--- src/rtl/alu_pkg.sv ---
// Shared ALU writeback types: operation codes, status flags, FSM states, hold register.
// Also holds the wide-op decode used by the writeback stage.
package alu_pkg;

  // The hold register carries dest at this fixed width; RF_ADDR_W must not exceed it.
  localparam int WB_DEST_W = 16;

  typedef enum logic [2:0] {
    ALU_ADD  = 3'd0,
    ALU_SUB  = 3'd1,
    ALU_AND  = 3'd2,
    ALU_OR   = 3'd3,
    ALU_XOR  = 3'd4,
    ALU_MULT = 3'd5,
    ALU_DIV  = 3'd6,
    ALU_NOP  = 3'd7
  } control_e;

  typedef struct packed {
    logic div0;
    logic overflow;
    logic carry;
    logic negative;
    logic zero;
  } status_t;

  typedef enum logic [1:0] {
    WB_IDLE  = 2'd0,
    WB_WR_LO = 2'd1,
    WB_WR_HI = 2'd2
  } wb_state_e;

  typedef struct packed {
    control_e             control;
    logic [31:0]          result;
    status_t              stat;
    logic [WB_DEST_W-1:0] dest;
  } wb_hold_t;

  // MULT and DIV produce a second (high / remainder) word.
  function automatic logic is_wide(input control_e c);
    return (c == ALU_MULT) || (c == ALU_DIV);
  endfunction

  function automatic logic raises_exc(input control_e c, input status_t s);
    return ((c == ALU_DIV) && s.div0) ||
           (((c == ALU_ADD) || (c == ALU_SUB)) && s.overflow);
  endfunction

endpackage

--- src/rtl/alu_writeback.sv ---
// ALU result writeback into the register file; low word 1 cycle after transfer, high word 1 cycle later.
// ready_in drops while stalled or while a MULT/DIV high word is pending; ALU_WB_FORWARD_EN adds fwd_* bypass ports.
module alu_writeback
  import alu_pkg::*;
#(
  parameter int RF_ADDR_W = 4,
  parameter int HI_REG    = 0
) (
  input  logic                 clk,
  input  logic                 rst_n,
  input  logic                 valid_in,
  output logic                 ready_in,
  input  control_e             control,
  input  logic [31:0]          result,
  input  status_t              stat_in,
  input  logic [RF_ADDR_W-1:0] dest,
  input  logic                 stall,
  output logic                 rf_we,
  output logic [RF_ADDR_W-1:0] rf_waddr,
  output logic [15:0]          rf_wdata,
  output status_t              flags,
  output logic                 exc
`ifdef ALU_WB_FORWARD_EN
  ,
  output logic                 fwd_valid,
  output logic [RF_ADDR_W-1:0] fwd_addr,
  output logic [15:0]          fwd_data
`endif
);

  wb_state_e state;
  wb_state_e state_nxt;
  wb_hold_t  hold;

  logic active;
  logic wide;
  logic skip_lo;
  logic transfer;

  // Outputs are gated by rst_n so an edge that resets the FSM never commits a write.
  assign active   = rst_n && !stall;
  assign wide     = is_wide(hold.control);
  assign skip_lo  = (hold.control == ALU_DIV) && hold.stat.div0;
  assign transfer = valid_in && ready_in;

  always_comb begin
    ready_in = active && ((state == WB_IDLE) || (state == WB_WR_HI) ||
                          ((state == WB_WR_LO) && !wide));
  end

  always_comb begin
    rf_we    = active && (((state == WB_WR_LO) && !skip_lo) || (state == WB_WR_HI));
    rf_waddr = (state == WB_WR_HI) ? RF_ADDR_W'(HI_REG) : hold.dest[RF_ADDR_W-1:0];
    rf_wdata = (state == WB_WR_HI) ? hold.result[31:16] : hold.result[15:0];
    exc      = active && (state == WB_WR_LO) && raises_exc(hold.control, hold.stat);
  end

  always_comb begin
    state_nxt = state;
    if (!stall) begin
      case (state)
        WB_IDLE:  if (transfer) state_nxt = WB_WR_LO;
        WB_WR_LO: begin
          if (wide && !skip_lo) state_nxt = WB_WR_HI;
          else if (transfer)    state_nxt = WB_WR_LO;
          else                  state_nxt = WB_IDLE;
        end
        WB_WR_HI: state_nxt = transfer ? WB_WR_LO : WB_IDLE;
        default:  state_nxt = WB_IDLE;
      endcase
    end
  end

  always_ff @(posedge clk) begin
    if (!rst_n) begin
      state <= WB_IDLE;
      hold  <= '0;
      flags <= '0;
    end else begin
      state <= state_nxt;
      if (transfer) begin
        hold.control <= control;
        hold.result  <= result;
        hold.stat    <= stat_in;
        hold.dest    <= WB_DEST_W'(dest);
      end
      // Flags commit with the low-word cycle, including the suppressed div0 write.
      if (!stall && (state == WB_WR_LO)) flags <= hold.stat;
    end
  end

`ifdef ALU_WB_FORWARD_EN
  assign fwd_valid = rf_we;
  assign fwd_addr  = rf_waddr;
  assign fwd_data  = rf_wdata;
`endif

endmodule

--- config.mk ---
export PLATFORM = asap7
export DESIGN_NAME = alu_writeback
export DESIGN_NICKNAME = d
export VERILOG_FILES = /design/src/rtl/alu_pkg.sv /design/src/rtl/alu_writeback.sv
export SDC_FILE = /design/constraint.sdc
export NUM_CORES = 1
export LEC_CHECK = 0
export BUFFER_PORTS_ARGS = -buffer_cell BUFx3_ASAP7_75t_R
export CORE_MARGIN = 2
export CORE_UTILIZATION = 58
export CORNER = TC
export CTS_CLUSTER_SIZE = 14
export DETAILED_ROUTE_END_ITERATION = 8
export PLACE_DENSITY = 0.87
export SLEW_MARGIN = 10
export SYNTH_ARGS = -nofsm -noshare
export SYNTH_HDL_FRONTEND = slang
export SYNTH_SLANG_ARGS = --single-unit
--- constraint.sdc ---
# times in ps, capacitances in fF
create_clock -name clk -period 400 [get_ports clk]
set_clock_uncertainty 5 [all_clocks]
set_input_delay 80 -clock clk [delete_from_list [all_inputs] [get_ports clk]]
set_output_delay 80 -clock clk [all_outputs]
set_load 3 [all_outputs]
==> results of run 1 <==
## per-stage QoR
stage	util, %	setup slack, ps	hold WS (ps)	instance area [um^2]	std cells
2_1_floorplan	-	91.0	52.8	38.2	251
3_3_place_gp	70.9	101	55.7	44.6	369
3_5_place_dp	70.9	99.0	55.7	44.6	369
4_1_cts	73.2	26.1	32.0	46.1	377
5_1_grt	73.2	15.8	29.1	46.1	377
6_report	73.2	26.8	32.5	46.1	377
## cell usage after synthesis (all sizes together), types with 2 or more instances
cell     n
NAND2    7
AND5     2
DFFHQN  51
NOR2    46
AO21     4
BUF     24
OA211    9
AND3    20
OR4      3
AND2     7
AOI221  41
INV     13
AOI21   17
OR3      4
## power groups by stage
stage / combinational (mW) / clock [mW] / sequential (mW)
6_report: 0.0603 / 0.122 / 0.166
5_1_grt: 0.0634 / 0.127 / 0.166
4_1_cts: 0.0609 / 0.123 / 0.166
3_5_place_dp: 0.0608 / 0 / 0.173
3_3_place_gp: 0.0602 / 0 / 0.172
2_1_floorplan: 0.0406 / 0 / 0.171
## logic make-up (layout without fill, tap and decap cells)
| kind of cell | count (synthesis) | in the layout | share of synthesized area, % |
|---|---|---|---|
| flip-flops | 51 | 51 | 38.9 |
| buffers and inverters | 37 | 105 | 8.55 |
| XOR/XNOR | 1 | 1 | 0.458 |
| AND/OR/NAND/NOR | 90 | 90 | 21.1 |
| AO/OA/AOI/OAI | 72 | 72 | 31.0 |
## area by class of cell
class | count | share of cell area (%)
flip-flops and latches | 51 | 32.3
inverters | 13 | 1.30
well taps | 58 | 3.67
clock buffers | 8 | 3.13
repair buffers | 84 | 16.1
multi-input cells | 163 | 43.6
## registers in the layout, summed over array words and instances, names as in the netlist
signal and flops:
hold 44, flags 5, state 2
## critical path, delay by kind of cell, from the launching register on
kind / cells / cell delay, ps
flip-flops: 1 / 101
buffers and inverters: 2 / 69
AND/OR/NAND/NOR: 1 / 43
AO/OA/AOI/OAI: 1 / 15
## per-layer routing
layer / GRT usage, % / share of wire [%] / wire length, um / vias up
M7: 0 / 0 / 0 / -
M6: 0 / 0 / 0 / 0
M5: 3.33 / 6.9 / 56 / 0
M4: 2.90 / 11 / 87 / 53
M3: 12.7 / 46 / 367 / 178
M2: 14.0 / 36 / 294 / 1415
M1: - / - / - / 1047
## final timing paths
kind,to,slack [ps],cells past startpoint
min reg2reg,hold[43],56,1
max,exc,27,4
min,hold[52],32,3
max reg2reg,hold[25],96,4
==> impl_metrics.tcl, run 1 <==
set metrics [dict create \
    rsz0062_at_grt "no" \
    syn_area_um2 38.2 \
    avgSynthCellArea_um2 0.152 \
    internal_power_mw 0.260 \
    grt_pass1_vias 2609 \
    pwr-share-comb_pct 17.3 \
    crit_fanout 14 \
    cp_slowest_stage_delay_ps 101 \
    hp-class "primary input to flop" \
    seqCellArea_um2 14.9 \
    avgViaCountPerCell 7.14 \
    max-vdd-ir-drop_mv 2.32 \
    syn_nets 299 \
    ys_warn_count 1 \
    area_growth_syn_to_layout_pct 20.6 \
    start_util_pct 60.7 \
    hpwl_um 605 \
    grt_pass1_wl_mm 1.30 \
    yosys.area.top_type "DFFHQNx1" \
    drtIter0Drc 80 \
    ys_ff_latch 51 \
    crit_start "state[0]" \
    layout_common_cells "BUFx3, DFFHQNx1, NOR2x1, AOI221x1, AND3x1" \
    p_leak_nw 38.8 \
    min_from "result[31]" \
    p_clk_share_pct 35.1 \
    ys_seq_area_share_pct 38.9 \
    async_reset_ff_share_pct 0 \
    clk_pin_slew_worst_paths_ps 50 \
    drive_gt1_share_pct 34.8 \
    drv_slew 0 \
    finalPower_mw 0.349 \
    postSynthCellCount 251 \
    period_share_pct 93.3 \
    p_switching_mw 0.0887 \
    p_seq_share_pct 47.5 \
    cp.required_ps 315 \
    yosys-top-cells-area "DFFHQNx1, AOI221x1, NOR2x1" \
    yosysTopAreaCellShare_pct 38.9 \
    path_cells "BUFx3 > OR4x1 > AOI21x1 > BUFx3" \
    cts_buffers 5 \
    die_y_um 12.1 \
    setup_violations 0 \
    coreArea_um2 63.0 \
    multiInputGateArea_um2 20.1 \
    cts.path.max_buffers 2 \
    cts_root_buffer "BUFx2" \
    port_buffers 75 \
    antenna_left 0 \
    routabilityCongestion 0.554 \
    track_usage_pct 6.72 \
    worst_pin_slew_ps 138 \
    die-area_um2 147 \
    drt_pass1_iterations 4 \
    routed-via-count 2693 \
    r2r_start "state[0]" \
    clock-sinks 51 \
    overflow 0 \
    netSwitchingFraction_pct 25.5 \
    hold_viol 0 \
    drt-total-wl_um 806 \
    arrival_ps 288 \
    clock.fmax_mhz 2680 \
    fin_crit_ps 373 \
    grt_max_degree 44 \
    path_class "flop to primary output" \
    maxCapViolCount 0 \
    nets 366 \
    endpoint_kind "primary output" \
    insertion_delay_ps 59 \
    n_fill_cell 311 \
    cts_resized 0 \
    status "complete, no violations" \
    fin_tns_setup_ps 0 \
    final_common_cell "BUFx3" \
    cts_hold_buf 0 \
    yosys.cell_types.count 21 \
    power.density_nw_per_um2 7560 \
    die_x_um 12.1 \
    postCtsSetupRepairBufs 0 \
    post_drt_wl_per_cell_um 2.14 \
    crit_top_cell "BUFx3" \
    slew_headroom_pct 56.8 \
    synthFlopType "DFFHQNx1" \
    rows 29 \
    worstSetupStartpointType "flop" \
    n_antenna_cell 0 \
    drc 0 \
    pin_count 76 \
    cts_tree "built" \
    critPathSlowestCell "DFFHQNx1" \
    h-tree-depth 2 \
]
(Power assumes the default switching activity.)
==> run 2: changes to the inputs <==
==> constraint.sdc (replaced) <==
# times in ps, capacitances in fF
create_clock -name clk -period 400 [get_ports clk]
set_clock_uncertainty 5 [all_clocks]
set_input_delay 80 -clock clk [delete_from_list [all_inputs] [get_ports clk]]
set_output_delay 80 -clock clk [all_outputs]
set_load 0.5 [all_outputs]
==> impl_metrics.tcl, run 2 (synthesis results as in run 1) <==
set metrics [dict create \
    status "complete, no violations" \
    path_cells "INVx1 > AND2x2 > AO21x1 > AND3x1 > BUFx3" \
    gr-usage-m4_pct 3.44 \
    max-vdd-ir-drop_mv 1.51 \
    cp.required_ps 315 \
    insertion_delay_ps 59 \
    drt-total-wl_um 804 \
    min_from "result[31]" \
    largest_register "hold" \
    cp_num_buf_inv 2 \
    hold_viol 0 \
    critPathSlowestCell "DFFHQNx1" \
    die_y_um 12.1 \
    cts_hold_buf 0 \
    reg_top3 "hold: 44 flops, flags: 5 flops, state: 2 flops" \
    cts_resized 0 \
    path_class "flop to primary output" \
    start_util_pct 60.7 \
    reg2reg_to "hold[39]" \
    crit_start "state[0]" \
    coreArea_um2 63.0 \
    drive_gt1_share_pct 34.8 \
    nets 366 \
    layout_common_cells "BUFx3, DFFHQNx1, NOR2x1, AOI221x1, AND3x1" \
    grt_use_m2_pct 13.9 \
    drv_slew 0 \
    r2r_cells 4 \
    worstSetupStartpointType "flop" \
    hold_ws_ps 33.8 \
    final_common_cell "BUFx3" \
    avgViaCountPerCell 7.10 \
    routed-via-count 2675 \
    clock.fmax_mhz 2710 \
    setup_violations 0 \
    die-area_um2 147 \
    worstHoldEndpoint "hold[52]" \
    finalPower_mw 0.297 \
    slew_headroom_pct 55.3 \
    rsz0062_at_grt "no" \
    n_fill_cell 336 \
    grt_busiest_layer "M2" \
    routabilityCongestion 0.545 \
    period_share_pct 92.3 \
    port_buffers 75 \
    clk_pin_slew_worst_paths_ps 50 \
    die_x_um 12.1 \
    grt_max_degree 44 \
    maxCapViolCount 0 \
    grt_pass1_vias 2523 \
    cts.path.max_buffers 2 \
    min_path_cells 3 \
    hp-class "primary input to flop" \
    drtIter0Drc 53 \
    drc 0 \
    fin_tns_setup_ps 0 \
    arrival_ps 284 \
    track_usage_pct 6.68 \
    area_growth_syn_to_layout_pct 18.8 \
    r2r_start "state[0]" \
    crit_cells 5 \
    hpwl_um 606 \
    worst_pin_slew_ps 143 \
    h-tree-depth 2 \
    overflow 0 \
    p_leak_nw 37.6 \
    cp_slowest_stage_delay_ps 105 \
    grt_util_m3_pct 12.7 \
    clock-sinks 51 \
    postCtsSetupRepairBufs 0 \
    rows 29 \
    n_antenna_cell 0 \
    antenna_left 0 \
    cts_tree "built" \
    largest_reg_flops 44 \
    crit_fanout 15 \
    cts_buffers 5 \
    fin_crit_ps 369 \
    grt_pass1_wl_mm 1.30 \
    endpoint_kind "primary output" \
    cts_root_buffer "BUFx2" \
    pin_count 76 \
    power.density_nw_per_um2 6540 \
    drt_pass1_iterations 4 \
    crit_family "flip-flops" \
    rrSetupSlack_ps 86 \
    post_drt_wl_per_cell_um 2.13 \
]
[run 2: area by class of cell]
type | count | area (um^2) | share of cell area [%]
multi-input cells | 163 | 20.1 | 44.2
flip-flops and latches | 51 | 14.9 | 32.8
repair buffers | 84 | 7.41 | 16.3
well taps | 58 | 1.69 | 3.73
inverters | 13 | 0.598 | 1.32
clock buffers | 6 | 0.569 | 1.25
clock inverters | 2 | 0.175 | 0.385
[run 2: per-layer routing]
| metal | vias up | wire [um] |
|---|---|---|
| M7 | - | 0 |
| M6 | 0 | 0 |
| M5 | 0 | 46 |
| M4 | 46 | 95 |
| M3 | 173 | 371 |
| M2 | 1409 | 290 |
| M1 | 1047 | - |
[run 2: worst max path at each step]
| stage | endpoint | slack, ps |
|---|---|---|
| after floorplan | rf_wdata[10] | 101 |
| after global routing | rf_we | 18 |
| after global placement | rf_we | 107 |
| after CTS | rf_we | 30 |
| after detailed placement | rf_we | 105 |
| final | rf_we | 31 |
[run 2: per-stage QoR]
step                      instances  util, %  setup WS (ps)  cell area [um^2]
after global routing            377     72.0           17.8              45.4
after global placement          369     70.9            107              44.6
after floorplan                 251        -            101              38.2
after CTS                       377     72.0           29.8              45.4
after detailed placement        369     70.9            105              44.6
final                           377     72.0           30.9              45.4
[run 2: report_power, final]
part | switching, mW | total (mW) | internal (mW)
sequential | 0.00663 | 0.166 | 0.159
clock | 0.0501 | 0.0762 | 0.0261
combinational | 0.0271 | 0.0549 | 0.0278
total | 0.0838 | 0.297 | 0.213
[run 2: worst reg2reg max path, stage delays in order (launching register included)]
cell,delay [ps]
DFFHQNx1,105
OA211x2,60
AND2x2,25
BUFx3,55
AOI221x1,46
==> run 3: changes to the inputs <==
--- a/config.mk
+++ b/config.mk
@@ -11,6 +11,7 @@
 export CORNER = TC
 export CTS_CLUSTER_SIZE = 14
 export DETAILED_ROUTE_END_ITERATION = 8
+export MAX_ROUTING_LAYER = M5
 export PLACE_DENSITY = 0.87
 export SLEW_MARGIN = 10
 export SYNTH_ARGS = -nofsm -noshare
==> constraint.sdc (replaced) <==
# times in ps, capacitances in fF
create_clock -name clk -period 435 [get_ports clk]
set_clock_uncertainty 5 [all_clocks]
set_input_delay 87 -clock clk [delete_from_list [all_inputs] [get_ports clk]]
set_output_delay 87 -clock clk [all_outputs]
set_load 0.5 [all_outputs]
==> impl_metrics.tcl, run 3 (synthesis results as in run 1) <==
set metrics [dict create \
    status "complete, no violations" \
    port_buffers 75 \
    netSwitchingFraction_pct 27.6 \
    rsz0062_at_grt "no" \
    crit_fanout 16 \
    maxCapViolCount 0 \
    max-vdd-ir-drop_mv 1.76 \
    post-place-ws_ps 108 \
    n_antenna_cell 0 \
    die-area_um2 147 \
    arrival_ps 304 \
    drtIter0Drc 86 \
    post_drt_wl_per_cell_um 2.21 \
    hp-class "primary input to flop" \
    hold_viol 0 \
    overflow 0 \
    rrSetupSlack_ps 124 \
    min_from "result[20]" \
    r2r_start "state[0]" \
    slew_headroom_pct 46.1 \
    final_common_cell "BUFx3" \
    largest_register "hold" \
    start_util_pct 60.7 \
    fin_crit_ps 396 \
    n_fill_cell 330 \
    h-tree-depth 2 \
    grt_max_degree 44 \
    antenna_left 0 \
    setup_violations 0 \
    grt_pass1_vias 2505 \
    worst_pin_slew_ps 173 \
    fin_tns_setup_ps 0 \
    cts_tree "built" \
    p_switching_mw 0.0739 \
    design_area_um2 45.0 \
    min_path_cells 3 \
    clock.fmax_mhz 2520 \
    drt_pass1_iterations 4 \
    internal_power_mw 0.194 \
    multiInputGateArea_um2 20.1 \
    cts_hold_buf 0 \
    postCtsSetupRepairBufs 0 \
    critPathSlowestCell "NAND2x1" \
    die_x_um 12.1 \
    area_growth_syn_to_layout_pct 17.7 \
    period_share_pct 91.1 \
    drc 0 \
    drt-total-wl_um 827 \
    cp_slowest_stage_delay_ps 88 \
    routabilityCongestion 0.616 \
    coreArea_um2 63.0 \
    reg_top3 "hold: 44 flops, flags: 5 flops, state: 2 flops" \
    grt_pass1_wl_mm 1.29 \
    pwr-share-comb_pct 18.8 \
    p_seq_share_pct 56.9 \
    insertion_delay_ps 57 \
    drv_slew 0 \
    hold_ws_ps 42.9 \
    largest_reg_flops 44 \
    cts.path.max_buffers 2 \
    endpoint_kind "primary output" \
    worstSetupStartpointType "flop" \
    reg2reg_to "hold[31]" \
    seqCellArea_um2 14.9 \
    cp.required_ps 343 \
    track_usage_pct 8.79 \
    setup_ws_ps 38.5 \
    clock-sinks 51 \
    p_leak_nw 36.8 \
    path_cells "INVx1 > NAND2x1 > AOI21x1 > BUFx3" \
    die_y_um 12.1 \
    cts_root_buffer "BUFx2" \
    rows 29 \
    routed-via-count 2696 \
    hpwl_um 601 \
    nets 363 \
    r2r_cells 5 \
    path_class "flop to primary output" \
    power.density_nw_per_um2 5950 \
    finalPower_mw 0.268 \
    cts_resized 0 \
    drive_gt1_share_pct 34.2 \
    worstHoldEndpoint "hold[41]" \
    cts_buffers 5 \
    dpl-instance-area_um2 44.3 \
    pin_count 76 \
    avgViaCountPerCell 7.21 \
    p_clk_share_pct 24.3 \
    layout_common_cells "BUFx3, DFFHQNx1, NOR2x1, AOI221x1, AND3x1" \
    clk_pin_slew_worst_paths_ps 44 \
]
[run 3: how the worst max path moves through the flow]
stage / startpoint / end / slack, ps
after detailed placement: state[1] / rf_wdata[1] / 108
after global routing: state[1] / rf_wdata[1] / 25
after floorplan: state[1] / rf_wdata[10] / 129
final: state[1] / rf_wdata[1] / 39
after global placement: valid_in / hold[54] / 114
after CTS: state[1] / rf_wdata[1] / 36
[run 3: power groups by stage]
| stage | Clock, mW | Combinational (mW) | Sequential (mW) |
|---|---|---|---|
| after floorplan | 0 | 0.0325 | 0.157 |
| after global placement | 0 | 0.0501 | 0.159 |
| after detailed placement | 0 | 0.0507 | 0.158 |
| after CTS | 0.0657 | 0.0509 | 0.152 |
| after global routing | 0.0690 | 0.0533 | 0.153 |
| final | 0.0652 | 0.0504 | 0.152 |
[run 3: critical path, delay by kind of cell (launching register included)]
family / cells / cell delay [ps]
buffers and inverters: 2 / 53
AND/OR/NAND/NOR: 1 / 88
AO/OA/AOI/OAI: 1 / 24
flip-flops: 1 / 79
[run 3: layer usage]
| layer | vias up | wire length, um | global-route usage (%) |
|---|---|---|---|
| M7 | - | 0 | - |
| M6 | 0 | 0 | - |
| M5 | 0 | 65 | 3.66 |
| M4 | 49 | 89 | 3.33 |
| M3 | 169 | 371 | 12.0 |
| M2 | 1436 | 300 | 14.3 |
| M1 | 1042 | - | - |
[run 3: final cells by class]
type                    instances  share of cell area (%)
clock buffers                   8                    1.49
inverters                      13                    1.33
multi-input cells             163                    44.6
flip-flops and latches         51                    33.1
well taps                      58                    3.76
repair buffers                 81                    15.7
[run 3: through the flow]
| stage | instances | utilization [%] |
|---|---|---|
| after floorplan | 251 | - |
| after global placement | 366 | 70.4 |
| after detailed placement | 366 | 70.4 |
| after CTS | 374 | 71.4 |
| after global routing | 374 | 71.4 |
| final | 374 | 71.4 |
